The PDK used here is IHP SG13G2 with a modified .lib file: the timing, capacitance and power values were changed, while the .lef, .gds and wire RC files are unchanged. All results below are for the modified .lib, and differ from what the original PDK gives.

==> config.mk <==
export PLATFORM = ihp-sg13g2
export DESIGN_NAME = ntt_batch_sequencer
export DESIGN_NICKNAME = d
export VERILOG_FILES = /design/src/rtl/ntt_batch_sequencer.sv
export SDC_FILE = /design/constraint.sdc
export NUM_CORES = 1
export LEC_CHECK = 0
export BUFFER_PORTS_ARGS = -buffer_cell sg13g2_buf_2
export CORE_AREA = 20 20 137 140
export DETAILED_ROUTE_END_ITERATION = 10
export DIE_AREA = 0 0 157 160
export LIB_FILES = /design/modified/sg13g2_stdcell_typ_1p20V_25C.lib
export PLACE_DENSITY_LB_ADDON = 0.05
export SLEW_MARGIN = 20
export SYNTH_ARGS = -nofsm -noshare
export SYNTH_HDL_FRONTEND = slang
export SYNTH_SLANG_ARGS = --single-unit
==> constraint.sdc <==
create_clock -name clk -period 1.2 [get_ports clk]
set_clock_uncertainty 0.05 [all_clocks]
set_input_delay 0.24 -clock clk [delete_from_list [all_inputs] [get_ports clk]]
set_output_delay 0.24 -clock clk [all_outputs]
set_load 0.1 [all_outputs]
==> src/rtl/ntt_batch_sequencer.sv <==
// Read/write address sequencer feeding a batch of polynomials through an NTT core.
// Reads stream {poly, pair} back to back; writes follow core_valid, optionally bit-reversed.
module ntt_batch_sequencer #(
    parameter int unsigned LOGN        = 12,
    parameter int unsigned LOGP        = 2,
    parameter int unsigned START_DELAY = 10
) (
    input  logic                     clk,
    input  logic                     rst,
    input  logic                     start,
    input  logic                     intt,
    input  logic [LOGP:0]            num_poly,
    input  logic                     bitrev_en,
    input  logic                     core_valid,
    output logic [LOGP+LOGN-2:0]     read_address,
    output logic                     read_en,
    output logic                     core_start,
    output logic                     core_intt,
    output logic [LOGP+LOGN-2:0]     write_address,
    output logic                     wea,
    output logic                     busy,
    output logic                     finish
);

    localparam int unsigned PW   = LOGN - 1;
    localparam int unsigned AW   = LOGP + LOGN - 1;
    localparam int unsigned NW   = LOGP + 1;
    localparam int unsigned MAXP = 1 << LOGP;
    localparam int unsigned DW   = (START_DELAY > 1) ? $clog2(START_DELAY) : 1;

    typedef enum logic [2:0] {IDLE, DELAY, RUN, DRAIN, DONE} state_t;

    state_t            state_q, state_d;
    logic [NW-1:0]     np_q, np_d, np_in, np_last;
    logic              bitrev_q, bitrev_d, intt_d;
    logic [DW-1:0]     dly_q, dly_d;
    logic [PW-1:0]     rd_pair_q, rd_pair_d, wr_pair_q, wr_pair_d;
    logic [LOGP-1:0]   rd_poly_q, rd_poly_d, wr_poly_q, wr_poly_d;
    logic              rd_done_q, rd_done_d, wr_done_q, wr_done_d;
    logic              rd_last, wr_last;
    logic              read_en_d, core_start_d, wea_d, busy_d, finish_d;
    logic [AW-1:0]     read_address_d, write_address_d;

    function automatic logic [PW-1:0] bit_reverse(input logic [PW-1:0] v);
        logic [PW-1:0] r;
        r = '0;
        for (int i = 0; i < int'(PW); i++) r[i] = v[int'(PW) - 1 - i];
        return r;
    endfunction

    assign np_in   = (num_poly > NW'(MAXP)) ? NW'(MAXP) : num_poly;
    assign np_last = np_q - NW'(1);
    assign rd_last = (rd_pair_q == '1) && ({1'b0, rd_poly_q} == np_last);
    assign wr_last = (wr_pair_q == '1) && ({1'b0, wr_poly_q} == np_last);

    // Next state, counters and next registered outputs
    always_comb begin
        state_d         = state_q;
        np_d            = np_q;
        bitrev_d        = bitrev_q;
        intt_d          = core_intt;
        dly_d           = dly_q;
        rd_pair_d       = rd_pair_q;
        rd_poly_d       = rd_poly_q;
        rd_done_d       = rd_done_q;
        wr_pair_d       = wr_pair_q;
        wr_poly_d       = wr_poly_q;
        wr_done_d       = wr_done_q;
        read_en_d       = 1'b0;
        core_start_d    = 1'b0;
        read_address_d  = read_address;
        wea_d           = 1'b0;
        write_address_d = write_address;

        case (state_q)
            IDLE: begin
                if (start) begin
                    np_d      = np_in;
                    bitrev_d  = bitrev_en;
                    intt_d    = intt;
                    dly_d     = '0;
                    rd_pair_d = '0;
                    rd_poly_d = '0;
                    rd_done_d = 1'b0;
                    wr_pair_d = '0;
                    wr_poly_d = '0;
                    wr_done_d = 1'b0;
                    state_d   = (np_in == '0) ? DONE : ((START_DELAY == 0) ? RUN : DELAY);
                end
            end
            DELAY: begin
                dly_d = dly_q + DW'(1);
                if (dly_q == DW'(START_DELAY - 1)) state_d = RUN;
            end
            RUN, DRAIN: begin
                if (state_q == RUN && !rd_done_q) begin
                    read_en_d      = 1'b1;
                    core_start_d   = (rd_pair_q == '0);
                    read_address_d = {rd_poly_q, rd_pair_q};
                    if (rd_last) begin
                        rd_done_d = 1'b1;
                    end else begin
                        rd_pair_d = rd_pair_q + PW'(1);
                        if (rd_pair_q == '1) rd_poly_d = rd_poly_q + LOGP'(1);
                    end
                end
                // Writes stop counting after the last pair so no address overruns the batch
                if (core_valid && !wr_done_q) begin
                    wea_d           = 1'b1;
                    write_address_d = {wr_poly_q, bitrev_q ? bit_reverse(wr_pair_q) : wr_pair_q};
                    if (wr_last) begin
                        wr_done_d = 1'b1;
                    end else begin
                        wr_pair_d = wr_pair_q + PW'(1);
                        if (wr_pair_q == '1) wr_poly_d = wr_poly_q + LOGP'(1);
                    end
                end
                if (state_q == RUN && rd_done_q) state_d = wr_done_q ? DONE : DRAIN;
                if (state_q == DRAIN && wr_done_q) state_d = DONE;
            end
            DONE:    state_d = IDLE;
            default: state_d = IDLE;
        endcase

        busy_d   = (state_d != IDLE);
        finish_d = (state_d == DONE);
    end

    // State, counters and output registers
    always_ff @(posedge clk) begin
        if (rst) begin
            state_q       <= IDLE;
            np_q          <= '0;
            bitrev_q      <= 1'b0;
            core_intt     <= 1'b0;
            dly_q         <= '0;
            rd_pair_q     <= '0;
            rd_poly_q     <= '0;
            rd_done_q     <= 1'b0;
            wr_pair_q     <= '0;
            wr_poly_q     <= '0;
            wr_done_q     <= 1'b0;
            read_en       <= 1'b0;
            core_start    <= 1'b0;
            read_address  <= '0;
            wea           <= 1'b0;
            write_address <= '0;
            busy          <= 1'b0;
            finish        <= 1'b0;
        end else begin
            state_q       <= state_d;
            np_q          <= np_d;
            bitrev_q      <= bitrev_d;
            core_intt     <= intt_d;
            dly_q         <= dly_d;
            rd_pair_q     <= rd_pair_d;
            rd_poly_q     <= rd_poly_d;
            rd_done_q     <= rd_done_d;
            wr_pair_q     <= wr_pair_d;
            wr_poly_q     <= wr_poly_d;
            wr_done_q     <= wr_done_d;
            read_en       <= read_en_d;
            core_start    <= core_start_d;
            read_address  <= read_address_d;
            wea           <= wea_d;
            write_address <= write_address_d;
            busy          <= busy_d;
            finish        <= finish_d;
        end
    end

endmodule

==> ihp-sg13g2_excerpts/config.mk <==
# Some lines of ihp-sg13g2/config.mk
# A value set with ?= is a default, which the design's own settings replace.
export DONT_USE_CELLS += \
sg13g2_lgcp_1 \
sg13g2_sighold \
sg13g2_slgcp_1 \
sg13g2_dfrbp_2
export IO_PLACER_V ?= Metal2
export IO_PLACER_H ?= Metal3
export CORE_MARGIN ?= 17.5
export PLACE_DENSITY ?= 0.65
export MIN_ROUTING_LAYER    ?= Metal2
export MAX_ROUTING_LAYER    ?= Metal5
==> ihp-sg13g2_excerpts/tech.lef <==
# Some lines of ihp-sg13g2/lef/sg13g2_tech.lef
LAYER Metal1
  TYPE ROUTING ;
  DIRECTION HORIZONTAL ;
  PITCH 0.42 ;
  WIDTH 0.16 ;
END Metal1
LAYER Metal2
  TYPE ROUTING ;
  DIRECTION VERTICAL ;
  PITCH 0.48 ;
  WIDTH 0.20 ;
END Metal2
LAYER Metal3
  TYPE ROUTING ;
  DIRECTION HORIZONTAL ;
  PITCH 0.42 ;
  WIDTH 0.20 ;
END Metal3
LAYER Metal4
  TYPE ROUTING ;
  DIRECTION VERTICAL ;
  PITCH 0.48 ;
  WIDTH 0.20 ;
END Metal4
LAYER Metal5
  TYPE ROUTING ;
  DIRECTION HORIZONTAL ;
  PITCH 0.42 ;
  WIDTH 0.20 ;
END Metal5
# Some lines of ihp-sg13g2/lef/sg13g2_stdcell.lef
SITE CoreSite
  CLASS CORE ;
  SIZE 0.48 BY 3.78 ;
END CoreSite
==> ihp-sg13g2_excerpts/setRC.tcl <==
# Some lines of ihp-sg13g2/setRC.tcl
# Resistance in kohm and capacitance in pF, per um of wire. Final timing uses extracted values instead.
set_layer_rc -layer Metal2 -resistance 2.53519E-03 -capacitance 1.69121E-04
set_layer_rc -layer Metal3 -resistance 1.54329E-03 -capacitance 1.82832E-04
set_layer_rc -layer Metal4 -resistance 6.31424E-04 -capacitance 1.66454E-04
set_layer_rc -layer Metal5 -resistance 6.84051E-04 -capacitance 8.57431E-05
set_wire_rc -signal -resistance 2.07259E-03 -capacitance 1.73072E-04
set_wire_rc -clock -resistance 2.48603E-03 -capacitance 1.44812E-04
==> ihp-sg13g2_excerpts/modified/cells.lib <==
/* modified .lib: these are not the original PDK's values */
/* Excerpt of the modified library that the flow read. Cells: for some kinds of gate, the type with
   the most instances after synthesis of run 1. It also covers part of the worst setup path after
   synthesis of run 1. Delay tables are given for some arcs of that path, cut to the rows and
   columns near its slews and loads. Where several tables fit an arc's edges, the slowest sets its
   delay; tables that set no delay on this path are left out. Further tables are examples, with
   their first few index points only. Everything else is left out. */
/* /design/modified/sg13g2_stdcell_typ_1p20V_25C.lib (modified) */
library (sg13g2_stdcell_typ_1p20V_25C) {
  delay_model : table_lookup;
  capacitive_load_unit (1,pf);
  leakage_power_unit : "1pW";
  time_unit : "1ns";
  voltage_unit : "1V";
  input_threshold_pct_fall : 50;
  input_threshold_pct_rise : 50;
  nom_voltage : 1.2;
  output_threshold_pct_fall : 50;
  output_threshold_pct_rise : 50;
  slew_lower_threshold_pct_fall : 20;
  slew_lower_threshold_pct_rise : 20;
  slew_upper_threshold_pct_fall : 80;
  slew_upper_threshold_pct_rise : 80;
  power_lut_template (POWER_7x7ds1) {
    variable_1 : input_transition_time;
    variable_2 : total_output_net_capacitance;
  }
  lu_table_template (TIMING_DELAY_7x7ds1) {
    variable_1 : input_net_transition;
    variable_2 : total_output_net_capacitance;
  }
  power_lut_template (passive_POWER_7x1ds1) {
    variable_1 : input_transition_time;
  }
  cell (sg13g2_a21oi_1) {
    area : 9.072;
    cell_leakage_power : 159.123;
    pin (Y) {
      direction : "output";
      function : "!((A1*A2)+B1)";
      max_capacitance : 0.3;
      internal_power () {
        related_pin : "B1";
        rise_power (POWER_7x7ds1) {
          index_1 ("0.0186, 0.0966");
          index_2 ("0.001, 0.0234");
          values ( \
            "0.00229297, 0.00275047", \
            "0.00223219, 0.00249601" \
          );
        }
      }
    }
    pin (A1) {
      direction : "input";
      capacitance : 0.0030742;
    }
    pin (A2) {
      direction : "input";
      capacitance : 0.00311048;
    }
    pin (B1) {
      direction : "input";
      capacitance : 0.00293586;
    }
  }
  cell (sg13g2_a22oi_1) {
    area : 10.8486;
    pin (Y) {
      direction : "output";
      function : "!((A1*A2)+(B1*B2))";
      max_capacitance : 0.3;
      timing () {
        related_pin : "A2";
        timing_sense : negative_unate;
        timing_type : combinational;
        when : "(A1 * B1)";
        cell_rise (TIMING_DELAY_7x7ds1) {
          index_1 ("0.0186, 0.0966");
          index_2 ("0.001, 0.0234");
          values ( \
            "0.0454296, 0.142206", \
            "0.0676635, 0.167204" \
          );
        }
      }
    }
    pin (A1) {
      direction : "input";
      capacitance : 0.00316568;
    }
    pin (A2) {
      direction : "input";
      capacitance : 0.0031576;
    }
    pin (B1) {
      direction : "input";
      capacitance : 0.00309863;
    }
    pin (B2) {
      direction : "input";
      capacitance : 0.0030757;
    }
  }
  cell (sg13g2_and3_1) {
    area : 12.7008;
    cell_leakage_power : 158.395;
    pin (X) {
      direction : "output";
      function : "(A*B*C)";
      max_capacitance : 0.3;
    }
    pin (A) {
      direction : "input";
      capacitance : 0.00284001;
    }
    pin (B) {
      direction : "input";
      capacitance : 0.00281614;
    }
    pin (C) {
      direction : "input";
      capacitance : 0.00282518;
    }
  }
  cell (sg13g2_and3_2) {
    area : 12.7008;
    pin (X) {
      direction : "output";
      function : "(A*B*C)";
      max_capacitance : 0.6;
      timing () {
        related_pin : "B";
        timing_sense : positive_unate;
        timing_type : combinational;
        cell_rise (TIMING_DELAY_7x7ds1) {
          index_1 ("0.0966, 0.174, 0.3294");
          index_2 ("0.001, 0.0468");
          values ( \
            "0.107509, 0.170052", \
            "0.125635, 0.189209", \
            "0.154002, 0.220062" \
          );
        }
      }
    }
    pin (A) {
      direction : "input";
      capacitance : 0.002861;
    }
    pin (B) {
      direction : "input";
      capacitance : 0.00282684;
    }
    pin (C) {
      direction : "input";
      capacitance : 0.00283118;
    }
  }
  cell (sg13g2_buf_1) {
    area : 7.2576;
    cell_leakage_power : 152.237;
    pin (X) {
      direction : "output";
      function : "A";
      max_capacitance : 0.3;
      timing () {
        related_pin : "A";
        timing_sense : positive_unate;
        timing_type : combinational;
        cell_rise (TIMING_DELAY_7x7ds1) {
          index_1 ("0.0186, 0.0966, 0.174");
          index_2 ("0.001, 0.0234, 0.039");
          values ( \
            "0.0377727, 0.0876394, 0.120757", \
            "0.0630605, 0.113413, 0.146585", \
            "0.0788789, 0.129792, 0.162901" \
          );
        }
      }
    }
    pin (A) {
      direction : "input";
      capacitance : 0.00285187;
    }
  }
  cell (sg13g2_dfrbpq_1) {
    area : 48.9888;
    cell_leakage_power : 459.464;
    pin (Q) {
      direction : "output";
      function : "IQ";
      max_capacitance : 0.3;
      timing () {
        related_pin : "CLK";
        timing_sense : non_unate;
        timing_type : rising_edge;
        cell_rise (TIMING_DELAY_7x7ds1) {
          index_1 ("0.0186, 0.0966");
          index_2 ("0.0648, 0.108, 0.18");
          values ( \
            "0.262659, 0.355902, 0.51126", \
            "0.292224, 0.385528, 0.540985" \
          );
        }
      }
    }
    pin (CLK) {
      direction : "input";
      capacitance : 0.00290816;
      internal_power () {
        rise_power (passive_POWER_7x1ds1) {
          index_1 ("0.0186, 0.0966");
          values ( \
            "0.013919, 0.0134322" \
          );
        }
      }
    }
    pin (D) {
      direction : "input";
      capacitance : 0.0014906;
    }
    pin (RESET_B) {
      direction : "input";
      capacitance : 0.00534099;
    }
    ff (IQ,IQN) {
      clear : "RESET_B'";
      clocked_on : "CLK";
      next_state : "D";
    }
  }
  cell (sg13g2_inv_1) {
    area : 5.4432;
    cell_leakage_power : 48.5125;
    pin (Y) {
      direction : "output";
      function : "!(A)";
      max_capacitance : 0.3;
      timing () {
        related_pin : "A";
        timing_sense : negative_unate;
        timing_type : combinational;
        cell_rise (TIMING_DELAY_7x7ds1) {
          index_1 ("0.0186, 0.0966, 0.174");
          index_2 ("0.001, 0.0234, 0.039");
          values ( \
            "0.0158348, 0.0653706, 0.0986655", \
            "0.0306717, 0.0980818, 0.132703", \
            "0.0380837, 0.123993, 0.162652" \
          );
        }
      }
    }
    pin (A) {
      direction : "input";
      capacitance : 0.00352696;
    }
  }
  cell (sg13g2_mux2_1) {
    area : 18.144;
    cell_leakage_power : 337.484;
    pin (X) {
      direction : "output";
      function : "(!S*A0)+(S*A1)";
      max_capacitance : 0.3;
      timing () {
        related_pin : "S";
        timing_sense : negative_unate;
        timing_type : combinational;
        when : "(A0 * !A1)";
        cell_fall (TIMING_DELAY_7x7ds1) {
          index_1 ("0.0186, 0.0966");
          index_2 ("0.001, 0.0234");
          values ( \
            "0.120588, 0.178075", \
            "0.149633, 0.207057" \
          );
        }
      }
    }
    pin (A0) {
      direction : "input";
      capacitance : 0.00300299;
    }
    pin (A1) {
      direction : "input";
      capacitance : 0.00311538;
    }
    pin (S) {
      direction : "input";
      capacitance : 0.00545433;
    }
  }
  cell (sg13g2_nand2_1) {
    area : 7.2576;
    cell_leakage_power : 117.806;
    pin (Y) {
      direction : "output";
      function : "!(A*B)";
      max_capacitance : 0.3;
    }
    pin (A) {
      direction : "input";
      capacitance : 0.00320338;
    }
    pin (B) {
      direction : "input";
      capacitance : 0.00330571;
    }
  }
  cell (sg13g2_nand2b_1) {
    area : 9.072;
    pin (Y) {
      direction : "output";
      function : "!(!A_N*B)";
      max_capacitance : 0.3;
      timing () {
        related_pin : "A_N";
        timing_sense : positive_unate;
        timing_type : combinational;
        cell_rise (TIMING_DELAY_7x7ds1) {
          index_1 ("0.0186, 0.0966");
          index_2 ("0.001, 0.0234, 0.039");
          values ( \
            "0.0458391, 0.103455, 0.141754", \
            "0.0751882, 0.133307, 0.17177" \
          );
        }
      }
    }
    pin (A_N) {
      direction : "input";
      capacitance : 0.00248882;
    }
    pin (B) {
      direction : "input";
      capacitance : 0.00335816;
    }
  }
  cell (sg13g2_nor2_1) {
    area : 7.2576;
    cell_leakage_power : 106.971;
    pin (Y) {
      direction : "output";
      function : "!(A+B)";
      max_capacitance : 0.3;
      internal_power () {
        related_pin : "B";
        rise_power (POWER_7x7ds1) {
          index_1 ("0.0186, 0.0966, 0.174");
          index_2 ("0.001, 0.0234");
          values ( \
            "0.00218997, 0.00259958", \
            "0.00210819, 0.00235125", \
            "0.00225926, 0.00232957" \
          );
        }
      }
    }
    pin (A) {
      direction : "input";
      capacitance : 0.00328393;
    }
    pin (B) {
      direction : "input";
      capacitance : 0.00315258;
    }
  }
  cell (sg13g2_nor3_1) {
    area : 9.072;
    pin (Y) {
      direction : "output";
      function : "!(A+B+C)";
      max_capacitance : 0.3;
      timing () {
        related_pin : "C";
        timing_sense : negative_unate;
        timing_type : combinational;
        cell_fall (TIMING_DELAY_7x7ds1) {
          index_1 ("0.0186, 0.0966");
          index_2 ("0.001, 0.0234");
          values ( \
            "0.0174208, 0.0535141", \
            "0.0346191, 0.0871934" \
          );
        }
      }
    }
    pin (A) {
      direction : "input";
      capacitance : 0.00325186;
    }
    pin (B) {
      direction : "input";
      capacitance : 0.00326404;
    }
    pin (C) {
      direction : "input";
      capacitance : 0.00313066;
    }
  }
  cell (sg13g2_o21ai_1) {
    area : 9.072;
    cell_leakage_power : 170.964;
    pin (Y) {
      direction : "output";
      function : "!((A1+A2)*B1)";
      max_capacitance : 0.3;
      timing () {
        related_pin : "A1";
        timing_sense : negative_unate;
        timing_type : combinational;
        cell_rise (TIMING_DELAY_7x7ds1) {
          index_1 ("0.0186, 0.0966, 0.174");
          index_2 ("0.001, 0.0234");
          values ( \
            "0.0668415, 0.223627", \
            "0.0953483, 0.256032", \
            "0.113884, 0.283765" \
          );
        }
      }
    }
    pin (A1) {
      direction : "input";
      capacitance : 0.00472017;
    }
    pin (A2) {
      direction : "input";
      capacitance : 0.00467684;
    }
    pin (B1) {
      direction : "input";
      capacitance : 0.00449348;
    }
  }
  cell (sg13g2_or3_1) {
    area : 12.7008;
    cell_leakage_power : 188.981;
    pin (X) {
      direction : "output";
      function : "(A+B+C)";
      max_capacitance : 0.3;
      timing () {
        related_pin : "A";
        timing_sense : positive_unate;
        timing_type : combinational;
        cell_rise (TIMING_DELAY_7x7ds1) {
          index_1 ("0.0186, 0.0966, 0.174");
          index_2 ("0.001, 0.0234");
          values ( \
            "0.0619741, 0.126909", \
            "0.101224, 0.166538", \
            "0.127909, 0.194271" \
          );
        }
      }
    }
    pin (A) {
      direction : "input";
      capacitance : 0.00256829;
    }
    pin (B) {
      direction : "input";
      capacitance : 0.00250235;
    }
    pin (C) {
      direction : "input";
      capacitance : 0.00237905;
    }
  }
  cell (sg13g2_tiehi) {
    area : 7.2576;
    cell_leakage_power : 83.6152;
    pin (L_HI) {
      direction : "output";
      function : "1";
    }
  }
  cell (sg13g2_xor2_1) {
    area : 14.5152;
    cell_leakage_power : 282.77;
    pin (X) {
      direction : "output";
      function : "(A^B)";
      max_capacitance : 0.3;
      timing () {
        related_pin : "A";
        timing_sense : non_unate;
        timing_type : combinational;
        cell_rise (TIMING_DELAY_7x7ds1) {
          index_1 ("0.0186, 0.0966");
          index_2 ("0.001, 0.0234");
          values ( \
            "0.0364102, 0.118214", \
            "0.0541506, 0.138736" \
          );
        }
      }
    }
    pin (A) {
      direction : "input";
      capacitance : 0.0052282;
    }
    pin (B) {
      direction : "input";
      capacitance : 0.00467341;
    }
  }
}
The following results are with the modified .lib, not the original.
# Word level (Yosys, flattened, before mapping)

Index checks and enable logic that the tools add are counted.

Logic and storage cells: 108
Register bits: 71
Input port bits: 9

Reductions and logical operators: 27
Bitwise gates (word level): 2
Add/subtract/negate cells: 6
Order comparisons: 1
Equal/unequal tests: 18
Multiplexer cells: 36

Operators with widths:

| kind                  | count |
|---|---|
| $mux 11               | 6 |
| $pmux 11 s2           | 2 |
| $add 11x1->11 const B | 2 |
| $eq 11x11->1 const B  | 2 |
| $mux 3                | 7 |
| $ne 2x2->1 const B    | 9 |
| $reduce_and 4->1      | 4 |
| $mux 2                | 7 |
| $logic_not 11->1      | 1 |
| $reduce_and 5->1      | 2 |
| $pmux 3 s3            | 1 |
| $pmux 2 s2            | 2 |
| $pmux 4 s2            | 1 |
| $reduce_and 2->1      | 4 |
| $mux 1                | 7 |
| $eq 2x3->1            | 2 |
| $eq 3x2->1 const B    | 2 |
| $logic_and 1x1->1     | 6 |
| $logic_not 3->1       | 2 |
| $add 2x1->2 const B   | 2 |
| $add 4x1->4 const B   | 1 |
| $eq 4x4->1 const B    | 1 |
| $mux 4                | 1 |
| $pmux 1 s2            | 2 |
| other kinds (10)      | 14 |

# Depth between registers and ports, before layout

Gate-level depths: netlist of run 1.

Depth after elaboration: 7
Gate-level depth with buffers: 8

# Worst setup path after synthesis of run 1

Ideal clock, no wire load.

Path type: register to register
From: register, netlist name finish
To: register rd_pair_q[9]
Library setup time: 0.094 ns
Stages on the path, launching flop included: 7
Path slack: -0.008 ns
Required time: 1.056 ns
Arrival: 1.065 ns
Buffers on the path: 0
Cell sequence: dfrbpq_1 nand2b_2 nor3_1 a22oi_1 and3_2 nand2b_1 mux2_1

RTL lines:

| item                 | line | text |
|---|---|---|
| end signal, assigned | 156  | `rd_pair_q <= rd_pair_d;` |
| end, declared        | 37   | `logic [PW-1:0] rd_pair_q, rd_pair_d, wr_pair_q, wr_pair_d;` |

# Final worst setup path of run 1

From: register rd_pair_q[10]
To: register rd_pair_q[4]

Cells in the longest elaborated chain, start to end: 4

Ends and longest elaborated chain:

| item                              | line | text |
|---|---|---|
| $eq 11x11->1                      | 53   | `assign rd_last = (rd_pair_q == '1) && ({1'b0, rd_poly_q} == np_last);` |
| $logic_and 1x1->1                 | 53   |  |
| $ne 2x2->1 (no source line)       | -    |  |
| $reduce_and 4->1 (no source line) | -    |  |

No other way between the ends.
A chain may end at the register's enable or synchronous reset.

# Cells and area after synthesis of run 1, for the excerpt's cell types

Cells by type:

| cell type        | count | area of all instances (um^2) |
|---|---|---|
| dfrbpq_1         | 70    | 3429.2 |
| nor2_1           | 54    | 391.9 |
| nand2_1          | 53    | 384.7 |
| a21oi_1          | 47    | 426.4 |
| o21ai_1          | 23    | 208.7 |
| nor3_1           | 21    | 190.5 |
| inv_1            | 15    | 81.6 |
| a22oi_1          | 14    | 151.9 |
| buf_1            | 13    | 94.3 |
| mux2_1           | 12    | 217.7 |
| or3_1            | 8     | 101.6 |
| nand2b_1         | 6     | 54.4 |
| and3_1           | 5     | 63.5 |
| xor2_1           | 1     | 14.5 |
| and3_2           | 1     | 12.7 |
| tiehi            | 1     | 7.3 |
| other types (20) | 72    | 836.4 |
| all cells        | 416   | 6667.4 |

# Slew, load and delay along the worst setup path after synthesis of run 1

Ideal clock, no wire load.

Path type: register to register
Launch clock arrival: 0.0000 ns

Arcs:

| cell type | timing arc | edge in and out | slew at the input (ns) | fanout | load (pF) | cell delay (ns) |
|---|---|---|---|---|---|---|
| dfrbpq_1  | CLK->Q     | rise->rise      | 0.0000                 | 8      | 0.1279    | 0.3917 |
| nand2b_2  | A_N->Y     | rise->rise      | 0.4074                 | 8      | 0.0346    | 0.2120 |
| nor3_1    | C->Y       | rise->fall      | 0.0831                 | 1      | 0.0031    | 0.0363 |
| a22oi_1   | A2->Y      | fall->rise      | 0.0232                 | 4      | 0.0124    | 0.0960 |
| and3_2    | B->X       | rise->rise      | 0.1053                 | 4      | 0.0186    | 0.1336 |
| nand2b_1  | A_N->Y     | rise->rise      | 0.0450                 | 1      | 0.0055    | 0.0674 |
| mux2_1    | S->X       | rise->fall      | 0.0340                 | 1      | 0.0015    | 0.1276 |

Arrival: 1.0646 ns
Required time: 1.0562 ns
Path slack: -0.0084 ns

The following results are with the modified .lib, not the original.
==> impl_results.md, run 1 <==
* Setup Viol. Count Final at 0
* Post-placement cell area at 7750 um2
* DRC violation count after routing at 0
* Post-detailed-route via-to-cell ratio at roughly 5.7
* Min Clock Period, post-route at 1140 ps
* Clock Pin Slew Worst Setup and Hold Paths at 30 ps
* Vias in the first global route at roughly 3400
* Mapped cell area at approximately 6700 um2
* Final Hold Vio Count at 0
* Clock Power Share at 0.413
* Aggregate global routing overflow at 0
* Number of placement rows at 31
* Worst-Margin Slew at 250 ps
* Total net switching power at 0.920 mW
* Run status: complete, but fails checks
* Fmax at approximately 900 MHz
* Buffers on Ports at 40
* Wirelength per Cell at 21.5 um
* Setup slack, reg-to-reg at 60 ps
* First-pass GRT wire length at 20300 um
* Kind of start point of the critical path: register
* Critical register-to-register path startpoint: rd_pair_q[10]
* Utilization after layout at 0.606
* Number of library cell types mapped by synthesis at 36
* Share of total power in combinational logic at 0.034
* Sequential power share at 0.553
* Hold Path Cell Cnt at 2
* Stage delay of the slowest cell on the critical path at 240 ps
* Max-fanout violation count at 1
* Setup CP Type: reg -> reg
* Syn_area_per_cell at between 15 and 20 um2
* Required time at the endpoint of the critical path at approximately 1300 ps
* End of the worst hold path: np_q[1]
* Hold wc startpoint: rst
* Worst IR drop on VDD at 0.0284 V
* Relative slew slack at 0.900
* Layout Area Growth over Synthesis at 24.3%
* Most common library cell in the layout ignoring fill and taps: tiehi
* Residual antenna-violating net count after detailed routing at 0
* Ys Warns at 1
* Cts hold-fix bufs at 0
* Die area at 25100 um2
* CTS HTree Levels at 4
* Routability Congestion at ~0.48
* Count of mapped cells out of synthesis at around 420
* Design Area, Final at 8290 um2
* Max FO, Critical Path at 8
* Worst Setup End Kind: register
* Max-slew violation count at 0
* Area taken by flip-flops and latches at approximately 3400 um2
* FILL cells at 767
* Max-Cap Viols at 0
* Commonest cells after routing, fill and taps aside: tiehi (70), dfrbpq_1 (68), buf_2 (55)
* Internal power component at 6.39 mW
* Depth of the most critical reg-to-reg path at 7
* Total core area at between 10000 and 15000 um2
* Insertion delay of the later-clocked pin in the worst-skew pair at 270 ps
* Proportion of total power due to net switching at 0.126
* Leakage at about 500 nW
* Share of final-layout standard cells stronger than drive strength 1 at 0.151
* Clock tree from TritonCTS: done
* CTS Root Buffer Type: buf_4
* Failing checks: fanout limit
* Tap Cells at 0
* Vias at around 3400
* Clock Sinks at 70
* Clock buffer count from CTS at 17
* Total routing resource utilization after global routing at 0.0709
* Buffers & Inverters on Critical Path at 1
* DIE HEIGHT at 160 um
* Number of top-level design ports at 41
* Sequential element share of the synthesized area at 0.514
* Number of nets in the finished design at approximately 590
* Share of the cycle needed by the critical path after routing at 0.947
* Crit Reg-Reg Endpoint: rd_pair_q[4]
* Routed wire length at 12700 um
* CP cell instances: nand4_1 -> or3_2 -> nand2_2 -> and3_2 -> buf_2 -> o21ai_1 -> a21oi_1
* Top cell family by delay on the critical path: simple AND/OR/NAND/NOR gates
* Worst hold path class: in -> reg
* Half-perimeter wire length after detailed placement at 9690 um
* Largest net degree at the start of global routing at 17
* Arrival @ worst endpoint at 1260 ps
* Initial DRT Pass Iterations at 4
* Chip Width at 157 um
* Antenna violations before repair at 0
* Crit-path slowest cell: or3_2
* Total power density per cell area at roughly 880 nW/um2
* Antenna cells at 0
* Initial cell density of the core at 0.488
* Flops & latches, synth at 70
* Area used by multi-input combinational logic at approximately 3000 um2
* Clock Tree Buf Depth at 2
* 1st-iter DRT viols at between 150 and 200
==> metrics by stage <==
step	instances	hold WS [ps]	setup TNS (ps)	power, mW	setup slack, ps
after CTS	590	34.6	0	7.35	33.1
after global placement	558	174	0	4.31	70.4
after detailed placement	558	175	0	4.32	43.1
after global routing	591	25.7	-10.1	7.49	-5.14
after floorplan	485	166	0	4.25	129
final	591	40.8	0	7.31	64.0
==> area by class of cell <==
class | count | area share
inverters | 15 | 0.00985
clock buffers | 32 | 0.0626
tie cells | 70 | 0.0613
repair buffers | 93 | 0.0922
flip-flops and latches | 70 | 0.414
multi-input cells | 311 | 0.360
==> logic make-up (layout without fill, tap and decap cells) <==
group,after synthesis,after routing,synth area share
buffers and inverters,34,140,0.0384
AND/OR/NAND/NOR,208,208,0.279
XOR/XNOR,1,1,0.00218
other,1,70,0.00109
flip-flops,70,70,0.514
AO/OA/AOI/OAI,89,89,0.129
multiplexers,13,13,0.0356
==> timing repair <==
action	4_1_cts	5_1_grt
setup buffers	0	1
endpoints found under the setup margin	0	13
resized for setup	0	4
==> sequential cells by signal, summed over array words and instances, names as in the netlist, 3 cells and up <==
register,cells
write_address,13
np_q,3
rd_pair_q,11
wr_pair_q,11
dly_q,4
read_address,13
==> power groups by stage <==
stage	Combinational [mW]	Sequential (mW)	Clock [mW]
final	0.249	4.04	3.02
after global routing	0.272	4.04	3.17
after CTS	0.247	4.04	3.07
after detailed placement	0.246	4.07	0
after global placement	0.242	4.07	0
after floorplan	0.156	4.09	0
==> cells in the mapped netlist (all sizes together) <==
cell	count	area, um2
nand2b	7	68.9
mux2	13	238
tiehi	1	7.26
dfrbpq	70	3430
nand2	54	396
or3	8	102
o21ai	23	209
and3	6	76.2
nor2	56	414
nor4	4	54.4
nand3	14	127
or4	4	58.1
nor2b	7	67.1
nor3	24	240
or2	2	18.1
and2	5	45.4
buf	19	174
inv	15	81.6
a221oi	4	58.1
a21oi	48	441
nand4	10	109
xor2	1	14.5
a22oi	14	152
nand3b	7	88.9
==> per-layer routing <==
layer   global-route usage  up-vias  routed length, um
Metal1                   -     1781                  -
Metal2               0.174     1509               6640
Metal3               0.115       63               5720
Metal4                   0        0                339
Metal5                   0        -                  0
==> worst register-to-register path: cells and delay by family, from the launching register on <==
family / cells / stage delay, ps
buffers and inverters: 1 / 100
AND/OR/NAND/NOR: 4 / 550
flip-flops: 1 / 190
AO/OA/AOI/OAI: 2 / 150
==> worst max path at each step <==
stage | depth (start not counted) | startpoint | to | slack [ps]
after floorplan | 7 | finish | rd_pair_q[8] | 130
after global placement | 7 | wr_pair_q[2] | wr_pair_q[3] | 70
after detailed placement | 7 | rd_pair_q[2] | rd_pair_q[4] | 40
after CTS | 7 | rd_pair_q[2] | rd_pair_q[4] | 30
after global routing | 6 | wr_pair_q[5] | wr_pair_q[2] | -5
final | 7 | rd_pair_q[10] | rd_pair_q[4] | 60
No activity file was read; power rests on OpenSTA's default activity.
==> run 2, diff against run 1 <==
--- a/config.mk
+++ b/config.mk
@@ -5,13 +5,12 @@
 export SDC_FILE = /design/constraint.sdc
 export NUM_CORES = 1
 export LEC_CHECK = 0
-export BUFFER_PORTS_ARGS = -buffer_cell sg13g2_buf_2
+export BUFFER_PORTS_ARGS = -buffer_cell sg13g2_buf_4
 export CORE_AREA = 20 20 137 140
 export DETAILED_ROUTE_END_ITERATION = 10
 export DIE_AREA = 0 0 157 160
 export LIB_FILES = /design/modified/sg13g2_stdcell_typ_1p20V_25C.lib
 export PLACE_DENSITY_LB_ADDON = 0.05
-export SLEW_MARGIN = 20
 export SYNTH_ARGS = -nofsm -noshare
 export SYNTH_HDL_FRONTEND = slang
 export SYNTH_SLANG_ARGS = --single-unit
The following results are with the modified .lib, not the original.
==> run 2 against run 1 <==
  * The run still ends with fanout limit unresolved
  * Sequential power about the same
  * Worst hold slack better by 18 ps
  * Global-route usage down 0.24 points
  * Sequential cell count unchanged
  * Sequential share of layout area down 0.92 points
  * Combinational power up 4%
  * Largest cell class unchanged
  * Highest routed layer unchanged
==> impl_results.md, run 2 (same netlist as run 1, synthesis figures left out) <==
* Worst Setup End Kind: register (unchanged)
* Capturing instance or port of the critical path: rd_pair_q[5] (was rd_pair_q[4])
* DRC violation count after routing at 0 (unchanged)
* Max-slew violation count at 0 (unchanged)
* Initial DRT Pass Iterations at 4 (unchanged)
* Share of total power in combinational logic at 0.037 (was 0.034)
* Run status: complete, but fails checks (unchanged)
* Number of top-level design ports at 41 (unchanged)
* Worst Hold Margin at 58.7 ps (was 40.8 ps)
* Total Power Consumption at 7.08 mW (was 7.31 mW)
* Total power density per cell area at 835 nW/um2 (was 882 nW/um2)
* Internal power component at 6.19 mW (was 6.39 mW)
* Sequential power share at 0.571 (was 0.553)
* Vias at 3327 (was 3353)
* Buffers on Ports at 40 (unchanged)
* Final Hold Vio Count at 0 (unchanged)
* Max-Cap Viols at 0 (unchanged)
* Vias in the first global route at 3330 (was 3375)
* Largest net degree at the start of global routing at 17 (unchanged)
* Tap Cells at 0 (unchanged)
* Clock buffer count from CTS at 17 (unchanged)
* Routed wire length at 12300 um (was 12700 um)
* Antenna violations before repair at 0 (unchanged)
* Critical register-to-register path startpoint: finish (was rd_pair_q[10])
* Total routing resource utilization after global routing at 0.0685 (was 0.0709)
* DIE HEIGHT at 160 um (unchanged)
* Clock Pin Slew Worst Setup and Hold Paths at 20 ps (was 30 ps)
* Worst-Margin Slew at 247 ps (was 250 ps)
* Wirelength per Cell at 20.9 um (was 21.5 um)
* Utilization after layout at 0.620 (was 0.606)
* Chip Width at 157 um (unchanged)
* Setup WS pre-CTS at 80.3 ps (was 43.1 ps)
* Total net switching power at 0.886 mW (was 0.920 mW)
* Cts hold-fix bufs at 0 (unchanged)
* Aggregate global routing overflow at 0 (unchanged)
* 1st-iter DRT viols at 138 (was 169)
* Insertion delay of the later-clocked pin in the worst-skew pair at 270 ps (about the same)
* Min Clock Period, post-route at 1110 ps (was 1140 ps)
* CTS Root Buffer Type: buf_4 (unchanged)
* Proportion of total power due to net switching at 0.125 (was 0.126)
* Residual antenna-violating net count after detailed routing at 0 (unchanged)
* Commonest cells after routing, fill and taps aside: tiehi (70), dfrbpq_1 (69), buf_1 (62) (was tiehi (70), dfrbpq_1 (68), buf_2 (55))
* Largest registers: read_address (13), write_address (13) (unchanged)
* Worst setup path startpoint: finish (was rd_pair_q[10])
* Worst IR drop on VDD at 0.00752 V (was 0.0284 V)
* Die area at 25100 um2 (unchanged)
* Post-detailed-route via-to-cell ratio at 5.65 (was 5.67)
* Share of the cycle needed by the critical path after routing at 0.923 (was 0.947)
* Share of final-layout standard cells stronger than drive strength 1 at 0.126 (was 0.151)
* First-pass GRT wire length at 19700 um (was 20300 um)
* Clock tree from TritonCTS: done (unchanged)
* Layout Area Growth over Synthesis at 27.0% (was 24.3%)
* Required time at the endpoint of the critical path at 1320 ps (about the same)
* Antenna cells at 0 (unchanged)
* FILL cells at 745 (was 767)
* Max FO, Critical Path at 8 (unchanged)
* Clock Power Share at 0.392 (was 0.413)
* Setup slack, reg-to-reg at 90 ps (was 60 ps)
* Setup CP Type: reg -> reg (unchanged)
* Fmax at 903 MHz (was 880 MHz)
* Total core area at 13700 um2 (unchanged)
* Most common library cell in the layout ignoring fill and taps: tiehi (unchanged)
* Setup Viol. Count Final at 0 (unchanged)
* Half-perimeter wire length after detailed placement at 9490 um (was 9690 um)
* Worst-case setup margin in the final layout at 92.1 ps (was 64.0 ps)
* Failing checks: fanout limit (unchanged)
* Kind of start point of the critical path: register (unchanged)
* Leakage at 502 nW (was 504 nW)
* Max-fanout violation count at 1 (unchanged)
* Depth of the most critical reg-to-reg path at 7 (unchanged)
* Clock Sinks at 70 (unchanged)
* Routability Congestion at 0.483 (was 0.484)
* Relative slew slack at 0.901 (was 0.900)
* Arrival @ worst endpoint at 1230 ps (was 1260 ps)
* Crit Reg-Reg Endpoint: rd_pair_q[5] (was rd_pair_q[4])
* Worst hold path class: in -> reg (unchanged)
* Clock Tree Buf Depth at 2 (unchanged)
* CTS HTree Levels at 4 (unchanged)
* Number of placement rows at 31 (unchanged)
* Number of nets in the finished design at 590 (was 587)
* Initial cell density of the core at 0.488 (unchanged)
## run 2: how the worst min path moves through the flow
stage,start,depth (start not counted),slack (ps),endpoint
after global routing,bitrev_en,3,40,bitrev_q
after detailed placement,read_address[8],2,180,read_address[8]
after global placement,read_address[8],2,180,read_address[8]
after floorplan,rd_pair_q[6],1,170,core_start
after CTS,bitrev_en,3,40,bitrev_q
final,bitrev_en,3,60,bitrev_q
## run 2: repair_timing
| action | in CTS | in global routing |
|---|---|---|
| setup buffers | 0 | 2 |
| resized for setup | 0 | 1 |
| setup endpoints to repair | 0 | 15 |
## run 2: routing by layer
metal | global-route usage | vias up | wire [um]
Metal1 | - | 1787 | -
Metal2 | 0.165 | 1477 | 6420
Metal3 | 0.114 | 63 | 5650
Metal4 | 0 | 0 | 230
Metal5 | 0 | - | 0
## run 2: power by group through the flow
stage	registers (mW)	clock network [mW]	logic [mW]
after floorplan	4.09	0	0.156
after global placement	4.07	0	0.253
after detailed placement	4.07	0	0.255
after CTS	4.04	2.81	0.256
after global routing	4.04	2.91	0.283
final	4.04	2.78	0.259
## run 2: per-stage QoR
| step | instances | area (um2) | setup TNS, ps |
|---|---|---|---|
| 2_1_floorplan | 485 | 7170 | 0 |
| 3_3_place_gp | 560 | 7990 | 0 |
| 3_5_place_dp | 560 | 7990 | 0 |
| 4_1_cts | 587 | 8450 | 0 |
| 5_1_grt | 589 | 8470 | -27.0 |
| 6_report | 589 | 8470 | 0 |
## run 2: layout make-up
cell class	count	area [um2]	share of cell area
clock buffers	27	464	0.0548
inverters	15	81.6	0.00964
multi-input cells	311	2980	0.351
flip-flops and latches	70	3430	0.405
tie cells	70	508	0.0600
repair buffers	96	1010	0.119
## run 2: worst max-delay path, stage by stage (launching register included)
cell	delay, ps
dfrbpq_2	180
nand2b_2	200
nor3_2	100
a22oi_1	80
and3_2	110
buf_1	80
or3_1	150
a21oi_1	70
==> run 3, diff against run 2 <==
--- a/config.mk
+++ b/config.mk
@@ -9,6 +9,7 @@
 export CORE_AREA = 20 20 137 140
 export DETAILED_ROUTE_END_ITERATION = 10
 export DIE_AREA = 0 0 157 160
+export HOLD_SLACK_MARGIN = 0.1
 export LIB_FILES = /design/modified/sg13g2_stdcell_typ_1p20V_25C.lib
 export PLACE_DENSITY_LB_ADDON = 0.05
 export SYNTH_ARGS = -nofsm -noshare
The following results are with the modified .lib, not the original.
==> run 3 against run 2 <==
  * The flow still finishes with violations (fanout limit)
  * Sequential cell count stayed put
  * Total power is 0.22% higher
  * Non-clock buffer count is 5 higher
  * Via count is 0.12% lower
  * Count of clock-buffer cells in the layout stayed put
  * Final cell count is 0.85% higher
  * Fmax is 0.65% lower
  * Routed wire length is 0.28% higher
  * Worst setup slack worse by 7.2 ps
  * Largest cell class unchanged
==> impl_results.md, run 3 (same netlist as run 1, synthesis figures left out) <==
* Run status: complete, but fails checks (unchanged)
* Failing checks: fanout limit (unchanged)
* Clock tree from TritonCTS: done (unchanged)
* Share of final-layout standard cells stronger than drive strength 1 at 0.125 (was 0.126)
* Total routing resource utilization after global routing at 0.0687 (was 0.0685)
* Routability Congestion at 0.483 (unchanged)
* Post-placement cell area at 7990 um2 (unchanged)
* Aggregate global routing overflow at 0 (unchanged)
* Number of placement rows at 31 (unchanged)
* Setup CP Type: reg -> reg (unchanged)
* Kind of start point of the critical path: register (unchanged)
* Initial cell density of the core at 0.488 (unchanged)
* 1st-iter DRT viols at 130 (was 138)
* Clock Pin Slew Worst Setup and Hold Paths at 30 ps (was 20 ps)
* Routed wire length at 12300 um (about the same)
* Clock Power Share at 0.391 (was 0.392)
* Clock buffer count from CTS at 17 (unchanged)
* Metal4 global-route usage at 0 (unchanged)
* Worst-case setup margin in the final layout at 84.9 ps (was 92.1 ps)
* Number of nets in the finished design at 595 (was 590)
* Global routing Metal3 resource utilization at 0.113 (was 0.114)
* Total net switching power at 0.885 mW (was 0.886 mW)
* Post-detailed-route via-to-cell ratio at 5.59 (was 5.65)
* Sequential power share at 0.570 (was 0.571)
* Depth of the most critical reg-to-reg path at 7 (unchanged)
* Total power density per cell area at 829 nW/um2 (was 835 nW/um2)
* Fmax at 897 MHz (was 903 MHz)
* Number of top-level design ports at 41 (unchanged)
* Internal power component at 6.21 mW (was 6.19 mW)
* Setup WS pre-CTS at 80.3 ps (unchanged)
* Worst Hold Margin at 133 ps (was 58.7 ps)
* Largest registers: read_address (13), write_address (13) (unchanged)
* Proportion of total power due to net switching at 0.125 (about the same)
* Required time at the endpoint of the critical path at 1320 ps (about the same)
* Utilization after layout at 0.626 (was 0.620)
* Metal2 Use GR at 0.167 (was 0.165)
* Insertion delay of the later-clocked pin in the worst-skew pair at 270 ps (about the same)
* Hold Path Cell Cnt at 3 (unchanged)
* Tap Cells at 0 (unchanged)
* Arrival @ worst endpoint at 1230 ps (about the same)
* Clock Sinks at 70 (unchanged)
* Max-Cap Viols at 0 (unchanged)
* Grt peak-use layer: Metal2 (unchanged)
* Largest net degree at the start of global routing at 17 (unchanged)
* Max-slew violation count at 0 (unchanged)
* Relative slew slack at 0.901 (about the same)
* Half-perimeter wire length after detailed placement at 9490 um (unchanged)
* Antenna violations before repair at 0 (unchanged)
* Max-fanout violation count at 1 (unchanged)
* Residual antenna-violating net count after detailed routing at 0 (unchanged)
* Setup Viol. Count Final at 0 (unchanged)
* DRC violation count after routing at 0 (unchanged)
* Worst hold path class: in -> reg (unchanged)
* Total Power Consumption at 7.09 mW (was 7.08 mW)
* # placed instances at 560 (unchanged)
* Share of the cycle needed by the critical path after routing at 0.929 (was 0.923)
* Leakage at 497 nW (was 502 nW)
* Clock Tree Buf Depth at 2 (unchanged)
* Vias at 3323 (was 3327)
* Vias in the first global route at 3345 (was 3330)
* Layout Area Growth over Synthesis at 28.2% (was 27.0%)
* Buffers on Ports at 40 (unchanged)
* Initial DRT Pass Iterations at 4 (unchanged)
* Final Hold Vio Count at 0 (unchanged)
* Min Clock Period, post-route at 1120 ps (was 1110 ps)
* Worst Setup End Kind: register (unchanged)
* Antenna cells at 0 (unchanged)
* Most common library cell in the layout ignoring fill and taps: tiehi (unchanged)
* Worst IR drop on VDD at 0.00749 V (was 0.00752 V)
* Commonest cells after routing, fill and taps aside: tiehi (70), dfrbpq_1 (69), buf_1 (62) (unchanged)
* First-pass GRT wire length at 19800 um (was 19700 um)
* Wirelength per Cell at 20.8 um (was 20.9 um)
* Worst-Margin Slew at 248 ps (was 247 ps)
* DIE HEIGHT at 160 um (unchanged)
* Total negative slack for setup checks at 0 ps (unchanged)
* Share of total power in combinational logic at 0.039 (was 0.037)
* CTS HTree Levels at 4 (unchanged)
* Max FO, Critical Path at 8 (unchanged)
* CTS Root Buffer Type: buf_4 (unchanged)
* Chip Width at 157 um (unchanged)
* Total core area at 13700 um2 (unchanged)
* Die area at 25100 um2 (unchanged)
* Final std cells w/o fill at 594 (was 589)
* Design Area, Final at 8550 um2 (was 8470 um2)
==> run 3: cell types whose count changed in the layout (fill, tap and decap cells not counted) <==
cell	delta
dlygate4sd3_1	+5
==> run 3: area by class of cell <==
class	count	area, um2
tie cells	70	508
clock buffers	27	464
flip-flops and latches	70	3430
fillers	740	5120
multi-input cells	311	2980
inverters	15	81.6
repair buffers	101	1090
==> run 3: repair_timing <==
action / 4_1_cts / 5_1_grt
hold endpoints to repair: 5 / 0
setup endpoints to repair: 0 / 15
hold buffers: 5 / 0
setup buffers: 0 / 2
resized for setup: 0 / 1
==> run 3: worst max-delay path, stage by stage, from the launching register on <==
cell	delay [ps]
dfrbpq_2	180
nand2b_2	200
nor3_2	100
a22oi_1	80
and3_2	110
buf_1	80
or3_1	150
a21oi_1	70
==> run 3: power groups by stage <==
stage	sequential [mW]	combinational [mW]	clock, mW
3_5_place_dp	4.07	0.255	0
6_report	4.04	0.277	2.77
5_1_grt	4.04	0.302	2.91
4_1_cts	4.04	0.274	2.81
3_3_place_gp	4.07	0.253	0
2_1_floorplan	4.09	0.156	0
==> run 3: worst paths after layout <==
check	from	to	slack, ps
worst max register to register	finish	rd_pair_q[5]	80
worst max-delay path	finish	rd_pair_q[5]	80
worst min-delay path	rst	wr_pair_q[2]	130
worst min register to register	read_address[8]	read_address[8]	180
==> run 3: metal layers <==
| metal | vias up | wire length (um) |
|---|---|---|
| Metal1 | 1795 | - |
| Metal2 | 1467 | 6450 |
| Metal3 | 61 | 5590 |
| Metal4 | 0 | 298 |
| Metal5 | - | 0 |
